File: src/rtl/bcd_counter.sv
// Four-digit free-running BCD counter (0000..9999) with per-digit carry enables.
// Optional `wrap` output (high while at 9999) when BCD_WRAP_FLAG_EN is defined.
module bcd_counter (
    input  logic        clk,
    input  logic        reset,
    output logic [3:1]  ena,
    output logic [15:0] q,
    output logic [3:0]  digit0,
    output logic [3:0]  digit1,
    output logic [3:0]  digit2,
`ifdef BCD_WRAP_FLAG_EN
    output logic        wrap,
`endif
    output logic [3:0]  digit3
);

    logic [3:0] d0;
    logic [3:0] d1;
    logic [3:0] d2;
    logic [3:0] d3;

    // Only the value 9 wraps, so each digit can never leave 0..9 once reset.
    function automatic logic [3:0] next_digit(input logic [3:0] d);
        return (d == 4'd9) ? 4'd0 : d + 4'd1;
    endfunction

    always_comb begin
        ena[1] = (d0 == 4'd9);
        ena[2] = ena[1] & (d1 == 4'd9);
        ena[3] = ena[2] & (d2 == 4'd9);
    end

    always_ff @(posedge clk) begin
        if (reset) begin
            d0 <= 4'd0;
            d1 <= 4'd0;
            d2 <= 4'd0;
            d3 <= 4'd0;
        end else begin
            d0 <= next_digit(d0);
            if (ena[1]) d1 <= next_digit(d1);
            if (ena[2]) d2 <= next_digit(d2);
            if (ena[3]) d3 <= next_digit(d3);
        end
    end

    assign digit0 = d0;
    assign digit1 = d1;
    assign digit2 = d2;
    assign digit3 = d3;
    assign q      = {d3, d2, d1, d0};

`ifdef BCD_WRAP_FLAG_EN
    assign wrap = ena[3] & (d3 == 4'd9);
`endif

endmodule

File: config.mk
export PLATFORM = ihp-sg13g2
export DESIGN_NAME = bcd_counter
export DESIGN_NICKNAME = d
export VERILOG_FILES = /design/src/rtl/bcd_counter.sv
export SDC_FILE = /design/constraint.sdc
export NUM_CORES = 1
export LEC_CHECK = 0
export BUFFER_PORTS_ARGS = -buffer_cell sg13g2_buf_2
export CAP_MARGIN = 20
export CORE_AREA = 18 18 81 84
export DETAILED_ROUTE_END_ITERATION = 8
export DIE_AREA = 0 0 99 102
export PLACE_DENSITY = 0.87
export SYNTH_ARGS = -nofsm -noshare
export SYNTH_HDL_FRONTEND = slang
export SYNTH_SLANG_ARGS = --single-unit
File: constraint.sdc
create_clock -name clk -period 0.99 [get_ports clk]
set_input_delay 0.0495 -clock clk [delete_from_list [all_inputs] [get_ports clk]]
set_output_delay 0.0495 -clock clk [all_outputs]
set_load 0.1 [all_outputs]
After elaboration in Yosys (flattened, before gate mapping)
Cells that the tools add are included.
Cells by class
  $add $sub $neg: 4
  multipliers: 0
  divide/modulo/power cells: 0
  order comparisons: 0
  eq/ne operators: 4
  shifts and indexed selects: 0
  muxes and demuxes: 3
  bitwise logic cells: 2
  reductions and logical operators: 1
Operator list (count)
  adder 4 x 1 -> 4 bit (second input constant): 4
  equality test 4 bit (second input constant): 4
  two-way mux 4 bit: 3
  AND 1 bit: 2
  OR reduction 2 bit: 1
Storage, ports and cells
  bits in registers: 16
  bits in latches: 0
  bits in writable memories: 0
  memory bits (read-only): 0
  bits of input ports: 2
  memories kept: 0

Logic depth before layout (Yosys ltp)
Gate-level depths: netlist of run 1.
  word-level depth: 3
  gate-level depth with buffers: 6
  gate-level depth less buffers: 5

Worst setup path before layout of run 1
No wires, ideal clock.
  kind: register to output
  start: register d0[0], in the netlist digit0[0]
  end: output ena[3] (netlist name)
  arrival: 2.245 ns
  slack: -1.305 ns
  cell stages (with the launch flop): 5
  cell sequence: dfrbpq_1 nor2b_2 nand4_1 buf_4 nor4_1
Between the ends
  cells in the longest elaborated chain, start to end: 3
Ends and longest elaborated chain
  from (decl): line 17  | logic [3:0] d0;
  from (signal assigned): line 40  | d0 <= next_digit(d0);
  equality test 4 bit: line 28  | ena[1] = (d0 == 4'd9);
  AND 1 bit: line 29  | ena[2] = ena[1] & (d1 == 4'd9);
  AND 1 bit: line 30  | ena[3] = ena[2] & (d2 == 4'd9);
  to (decl): line 6  | output logic [3:1] ena,
No other way between the ends.

Final worst setup path of run 1
  start: register d1[0], in the netlist digit1[0]
  end: output ena[3] (netlist name)
Between the ends
  cells in the longest elaborated chain, start to end: 3
Ends and longest elaborated chain
  from (decl): line 18  | logic [3:0] d1;
  from (signal assigned): line 41  | if (ena[1]) d1 <= next_digit(d1);
  equality test 4 bit: line 29
  AND 1 bit: line 29
  AND 1 bit: line 30
No other way between the ends.

==> flow_summary.ini, run 1 <==
[run_status]
outcome = finished, violations left
violations = setup timing

[layout]
final_common_cell = buf_2
antennaDiodeCount = 0
final_cells = 177
layout.nets = 178
fill_cells = 230
area_growth_pct = 41.0
final_cell_mix = buf_2, buf_1, tiehi
multi_input_area_sq_um = 782
seq_area_sq_um = 802
drive_gt1_share_pct = 36.2

[worst_hold_path]
hold_path_class = primary input to flip-flop

[pwr]
p_leak_uw = 0.112
clkPwrFrac_pct = 20.5
power.total_uw = 1410
p_sw_uw = 339
power.density_mw_per_mm2 = 577
comb_power_share_pct = 15.1
irDropWorstVdd_uv = 6180
power_frac_seq_pct = 64.4
switching_share_pct = 24.0
p_int_uw = 1070

[worst_setup_path]
path_max_fanout = 2
worstPathArrival_ps = 1090
slowest_stage = nor4_2
cp_cell_sequence = nor2b_1 -> nand4_1 -> buf_4 -> nor4_2 -> buf_16
start_kind = flip-flop
crit_type = flip-flop to primary output
crit_required_ps = 940
end_kind = primary output
cpPeakStageDelay_ps = 230

[place]
pre_cts_ws_ps = -32.2
gp_congestion = 0.506
dp_hpwl_um = 3160
numPortBuffers = 36
placed_cells = 166

[sta]
finalCritPeriodShare_pct = 115
finalSetupTns_ps = -857
slew_violations = 0
skew_ps = 7.94
setup_viol = 9
rsz0062_at_grt = true
layout_setup_ws_ps = -152
drv_fanout = 0
slew_headroom_pct = 90.8
tightest_slew_ps = 231
fmax_mhz = 875
hold_viol = 0
period_needed_ps = 1140

[synthesis]
ys_types = 27
synth_area_per_cell_sq_um = 15.1
seq_area_frac_synth_pct = 45.2
syn_inst = 115
yosys_warnings = 1
ys_seq_elements = 16
synth_area_leaders = dfrbpq_1, buf_1, nor2_1, nor2b_1, nand4_1
netlist.top_cell.by_area = dfrbpq_1
yosysTopAreaCellShare_pct = 45.2
netlist_area_sq_mm = 0.00173

[die]
rows = 17
die_h_um = 102
die_area_sq_mm = 0.0101
ios = 37
start_util_pct = 43.2
tap-cell-count = 0
fp.coreArea_sq_mm = 0.00401
die_w_um = 99

[global_routing]
grt_pass1_vias = 923
grt_overflow = 0
grt_start_max_net_pins = 9
grt_pass1_wl_um = 6400
grt_use_total_pct = 5.99
antenna_found_initial = 0

[cts]
cts-root-buf = buf_2
cts_buffer_depth = 2
cts_tree = done
cts_inserted_buffers = 5
cts.clk_slew.worst_paths_ps = 60
cts_num_sinks = 16
cts_hold_buf = 0
htreeDepth = 2
clk_latency_ps = 180

[routing]
dr.pass1.iters = 4
via_per_inst = 5.54
drt-initial-drc-count = 82
wl_um = 4090
drc = 0
detail-route-antenna-nets = 0
wl_per_cell_um = 23.1
vias = 981

[flow_run]
max_cap_viol_count = 0
-- cell families after synthesis --
| logic type | after synthesis | share of synthesized area [%] |
|---|---|---|
| and+or+nand+nor | 53 | 29.6 |
| buffers and inverters | 25 | 11.0 |
| DFF | 16 | 45.2 |
| AOI/OAI and AO/OA | 12 | 6.39 |
| xor gates and xnor gates | 5 | 4.19 |
| muxes | 3 | 3.14 |
| other | 1 | 0.419 |
-- per-layer routing --
layer	routed length [um]	global-route usage [%]	share of wire (%)	vias up
Metal2	2170	16.4	53	426
Metal1	-	-	-	503
Metal3	1600	7.88	39	52
Metal5	0	0	0	-
Metal4	312	0.611	7.6	0
-- worst max-delay path, delay by kind of cell (launching register included) --
kind | cells | cell delay [ps]
buffers and inverters | 2 | 260
DFF | 1 | 190
and+or+nand+nor | 3 | 450
-- flip-flops by register name, summed over array words and instances, names as in the netlist --
| signal | cells |
|---|---|
| digit3 | 4 |
| digit1 | 4 |
| digit2 | 4 |
| digit0 | 4 |
-- repair_timing --
action                                  in CTS  in global routing
gates resized for setup                      9                  5
pin swaps                                    3                  0
endpoints found under the setup margin       8                 11
endpoints found under the hold margin        0                  0
setup buffers                                2                  2
-- path summary, 6_finish.rpt --
check / startpoint / end / slack, ps / cells past startpoint
hold / removal: reset / digit2[1] / 140 / 3
hold reg to reg: digit2[0] / digit2[1] / 390 / 2
setup / recovery: digit1[0] / ena[3] / -150 / 5
setup reg to reg: digit1[0] / digit3[0] / -110 / 7
-- per-stage QoR --
step                area [sq um]  utilization [%]  hold WS [ps]
floorplan                   1880                -           216
global placement            2280             56.8           334
detailed placement          2280             56.8           334
CTS                         2440             60.8           130
global route                2440             61.0           136
finish                      2440             61.0           143
-- power groups by stage --
stage          registers (uW)  clock network, uW  logic (uW)
5_1_grt                   906                336         225
6_report                  907                289         213
2_1_floorplan             982                  0         110
3_3_place_gp              921                  0         207
3_5_place_dp              921                  0         212
4_1_cts                   906                298         212
-- layout make-up --
| class | instances | share of cell area (%) |
|---|---|---|
| flip-flops and latches | 16 | 32.8 |
| multi-input cells | 73 | 32.0 |
| tie cells | 16 | 4.75 |
| repair buffers | 58 | 25.2 |
| clock buffers | 8 | 2.75 |
| inverters | 6 | 2.52 |
-- Yosys cell counts, drive strengths merged --
library cell and n:
buf 19, xor2 1, inv 6, nor4 2, mux2 3, nand2b 2, a21oi 5, and2 1
nor2b 10, nand3 6, tiehi 1, xnor2 4, or4 1, nand3b 2, o21ai 6, and4 1
a22oi 1, nand2 4, dfrbpq 16, or3 2, nand4 6, nor3 6, nor2 10
No activity file was read; power rests on OpenSTA's default activity.
==> run 2: changes to the inputs <==
==> constraint.sdc (replaced) <==
create_clock -name clk -period 0.99 [get_ports clk]
set_input_delay 0.099 -clock clk [delete_from_list [all_inputs] [get_ports clk]]
set_output_delay 0.099 -clock clk [all_outputs]
set_load 0.1 [all_outputs]
==> run 2 against run 1 <==
Compared with the run above:
- the flow still finishes with violations (setup timing)
- via count rose by 0.41%
- sequential share of layout area fell by 0.81 points
- largest cell class unchanged
- count of clock-buffer cells in the layout down 1
- register-to-register slack worse by 70 ps
- sequential cell count did not move
- routed wire length down 0.46%
- clock skew rose by 4.9 ps
- highest routed layer unchanged
- maximum frequency shrank 4.4%
- clock power shrank 4%
- cell area up 2.5%
- final cell count grew 1.7%
==> flow_summary.ini, run 2 (same netlist as run 1, synthesis figures left out) <==
[pwr]
clkPwrFrac_pct = 19.8
p_int_uw = 1060
p_leak_uw = 0.110
power.total_uw = 1400
power.density_mw_per_mm2 = 560
irDropWorstVdd_uv = 3320
switching_share_pct = 24.3
p_sw_uw = 342
comb_power_share_pct = 15.5
power_frac_seq_pct = 64.7

[routing]
vias = 985
drt-initial-drc-count = 57
drc = 0
wl_per_cell_um = 22.6
wl_um = 4070
via_per_inst = 5.47
detail-route-antenna-nets = 0
dr.pass1.iters = 4

[die]
fp.coreArea_sq_mm = 0.00401
rows = 17
start_util_pct = 43.2
die_w_um = 99
die_h_um = 102
die_area_sq_mm = 0.0101
tap-cell-count = 0
ios = 37

[cts]
cts.clk_slew.worst_paths_ps = 60
cts_num_sinks = 16
htreeDepth = 2
clk_latency_ps = 190
cts-root-buf = buf_2
cts_inserted_buffers = 5
cts_tree = done
cts_buffer_depth = 2

[sta]
slew_headroom_pct = 91.2
hold_viol = 0
setup_viol = 10
rsz0062_at_grt = true
finalCritPeriodShare_pct = 121
slew_violations = 0
drv_fanout = 0
fmax_mhz = 836
period_needed_ps = 1200
finalSetupTns_ps = -1060
layout_setup_ws_ps = -205
tightest_slew_ps = 220
skew_ps = 12.8

[global_routing]
grt_pass1_vias = 944
grt_use_total_pct = 5.87
antenna_found_initial = 0
grt_start_max_net_pins = 9
grt_overflow = 0
grt_pass1_wl_um = 6390

[layout]
stdcell_area_sq_mm = 0.00251
drive_gt1_share_pct = 37.8
antennaDiodeCount = 0
layout.nets = 182
final_common_cell = buf_2
fill_cells = 216
utilization_pct = 62.5
final_cell_mix = buf_2, buf_1, tiehi
area_growth_pct = 44.6
multi_input_area_sq_um = 798
seq_area_sq_um = 802

[worst_hold_path]
hold_depth = 2
hp-start = reset
hold_path_class = primary input to flip-flop
whs_endpoint = digit2[1]

[run_status]
violations = setup timing
outcome = finished, violations left

[worst_setup_path]
reg2reg_to = digit2[2]
r2r_slack_ps = -180
reg2regPathDepth = 8
end_kind = primary output
timing.rr.start = digit0[3]
start_kind = flip-flop
crit_required_ps = 890
crit_type = flip-flop to primary output
worstPathArrival_ps = 1100
path_max_fanout = 2

[place]
numPortBuffers = 36
gp_congestion = 0.502
placed_cell_area_sq_mm = 0.00228
dp_hpwl_um = 3080

[flow_run]
max_cap_viol_count = 0
## run 2: changes by cell type in the layout (fill, tap and decap cells not counted), sizes merged
cell  previous run  this run
buf             66        69
## run 2: layer usage
layer	vias up	track usage [%]	wire length, um
Metal1	507	-	-
Metal2	435	16.4	2220
Metal3	43	7.84	1610
Metal4	0	0.141	241
Metal5	-	0	0
## run 2: worst max-delay path, cell delays in order (launching register included)
cell and delay (ps):
dfrbpq_2 200, nor2b_2 120, nand4_1 130, buf_4 110, nor4_2 220, buf_16 150
## run 2: layout make-up
type,instances,share of cell area [%]
Inverter,6,2.46
Multi-Input combinational cell,73,31.9
Tie cell,16,4.63
Clock buffer,7,2.39
Timing Repair Buffer,62,26.6
Sequential cell,16,32.0
## run 2: repair_timing
item | in CTS | in global routing
hold endpoints to repair | 0 | 0
setup buffers | 9 | 6
hold buffers | 0 | 0
setup endpoints to repair | 10 | 16
resized for setup | 13 | 5
pin swaps | 8 | 6
## run 2: how the worst max path moves through the flow
| stage | cells after the start | end | from |
|---|---|---|---|
| 2_1_floorplan | 4 | ena[3] | digit0[0] |
| 3_3_place_gp | 5 | ena[3] | digit1[3] |
| 3_5_place_dp | 5 | ena[3] | digit1[3] |
| 4_1_cts | 5 | ena[3] | digit0[0] |
| 5_1_grt | 5 | ena[3] | digit0[3] |
| 6_report | 5 | ena[3] | digit0[3] |
## run 2: stage by stage
step | instances | hold WS (ps) | setup slack, ps
after floorplan | 130 | 265 | -594
after global placement | 166 | 268 | -39.9
after detailed placement | 166 | 277 | -95.6
after CTS | 180 | 72.0 | -223
after global routing | 180 | 75.9 | -306
final | 180 | 79.8 | -205
## run 2: power groups by stage
stage / Sequential, uW / Combinational [uW] / Clock, uW
2_1_floorplan: 982 / 110 / 0
3_3_place_gp: 921 / 206 / 0
3_5_place_dp: 921 / 210 / 0
4_1_cts: 907 / 218 / 283
5_1_grt: 908 / 228 / 317
6_report: 908 / 217 / 278
==> run 3: changes to the inputs <==
TNS_END_PERCENT = 30   (was unset)
==> run 3 against run 2 <==
Compared with the run above:
- the run still ends with setup timing unresolved
- cell area decreased by 5.1%
- first-iteration DRC count increased by 14%
- combinational power about the same
- maximum frequency increased by 3.4%
- register-to-register slack about the same
- final cell count decreased by 3.9%
- hold slack improved by 1.2 ps
- global-route usage decreased by 0.46 points
- clock power decreased by 3%
- routed wire length decreased by 9.2%
- non-clock buffer count decreased by 7
- sequential cell count unchanged
- largest power group unchanged
==> flow_summary.ini, run 3 (same netlist as run 1, synthesis figures left out) <==
[pwr]
clkPwrFrac_pct = 19.5
power_frac_seq_pct = 65.1
power.density_mw_per_mm2 = 587
irDropWorstVdd_uv = 15000
switching_share_pct = 23.8
p_int_uw = 1060
p_sw_uw = 332
p_leak_uw = 0.120
comb_power_share_pct = 15.5

[sta]
hold_viol = 0
setup_viol = 9
drv_fanout = 0
finalCritPeriodShare_pct = 117
slew_headroom_pct = 91.1
tightest_slew_ps = 223
slew_violations = 0
finalSetupTns_ps = -812
layout_setup_ws_ps = -166
period_needed_ps = 1160
skew_ps = 6.13
holdWs_ps = 80.9
rsz0062_at_grt = true
fmax_mhz = 865

[worst_setup_path]
startpoint = digit1[3]
crit_type = flip-flop to flip-flop
crit_required_ps = 1070
path_max_fanout = 7
start_kind = flip-flop
timing.rr.start = digit1[3]
worstPathArrival_ps = 1240
end_kind = flip-flop

[global_routing]
grt_pass1_wl_um = 5980
antenna_found_initial = 0
grt_pass1_vias = 943
grt_use_total_pct = 5.41
grt_overflow = 0
grt_start_max_net_pins = 9

[place]
placed_cells = 164
dp_hpwl_um = 2990
placed_cell_area_sq_mm = 0.00226
numPortBuffers = 36
gp_congestion = 0.548

[routing]
dr.pass1.iters = 4
vias = 929
wl_um = 3690
wl_per_cell_um = 21.3
via_per_inst = 5.37
drt-initial-drc-count = 65
drc = 0
detail-route-antenna-nets = 0

[die]
die_w_um = 99
ios = 37
tap-cell-count = 0
fp.coreArea_sq_mm = 0.00401
rows = 17
start_util_pct = 43.2
die_h_um = 102
die_area_sq_mm = 0.0101

[run_status]
outcome = finished, violations left
violations = setup timing

[cts]
cts_num_sinks = 16
cts-root-buf = buf_2
cts_tree = done
cts_inserted_buffers = 5
htreeDepth = 2
clk_latency_ps = 190
cts_buffer_depth = 2
cts.clk_slew.worst_paths_ps = 50

[layout]
layout.nets = 175
utilization_pct = 59.3
final_common_cell = buf_2
stdcell_area_sq_mm = 0.00238
final_cells = 173
antennaDiodeCount = 0
drive_gt1_share_pct = 35.8
area_growth_pct = 37.2
final_cell_mix = buf_2, buf_1, tiehi

[flow_run]
max_cap_viol_count = 0

[worst_hold_path]
hold_path_class = primary input to flip-flop
hp-start = reset
-- run 3: cell count changes in the layout (fill, tap and decap cells not counted), moves of 2 or more --
cell and delta:
buf_1 -6, buf_4 +3, buf_2 -2, nor3_1 +2
nor3_2 -2
-- run 3: power by group through the flow --
stage / Sequential (uW) / Clock (uW) / Combinational, uW
5_1_grt: 907 / 315 / 227
3_5_place_dp: 921 / 0 / 215
6_report: 908 / 271 / 216
3_3_place_gp: 920 / 0 / 209
4_1_cts: 907 / 285 / 215
2_1_floorplan: 982 / 0 / 110
-- run 3: final timing paths --
path         cells past startpoint  slack, ps   endpoint
max reg2reg                      7       -170  digit2[2]
min reg2reg                      3        410  digit0[2]
max                              7       -170  digit2[2]
min                              2         80  digit2[0]
-- run 3: per-layer routing --
metal	vias to the layer above	global-route usage, %	routed length [um]
Metal1	490	-	-
Metal4	0	0.141	173
Metal5	-	0	0
Metal2	395	13.7	1930
Metal3	44	8.36	1590
-- run 3: cell type report --
class / instances / area, sq um
multi-input cells: 73 / 775
tie cells: 16 / 116
clock buffers: 7 / 59.9
inverters: 6 / 45.4
fillers: 206 / 1630
repair buffers: 55 / 581
flip-flops and latches: 16 / 800
-- run 3: timing repair --
item | 4_1_cts | 5_1_grt
setup buffers | 1 | 1
hold buffers | 0 | 0
setup endpoints to repair | 5 | 14
pin swaps | 2 | 5
resized for setup | 3 | 6
-- run 3: per-stage QoR --
stage | setup slack [ps] | power, uW
global placement | -41.3 | 1130
detailed placement | -59.1 | 1140
CTS | -205 | 1410
finish | -166 | 1390
global route | -216 | 1450
floorplan | -594 | 1090
-- run 3: worst max-delay path, stage by stage, from the launching register on --
cell,delay [ps]
dfrbpq_2,190
nor2b_2,100
nand4_1,120
buf_4,110
buf_1,60
buf_4,100
nor3_1,160
mux2_1,200
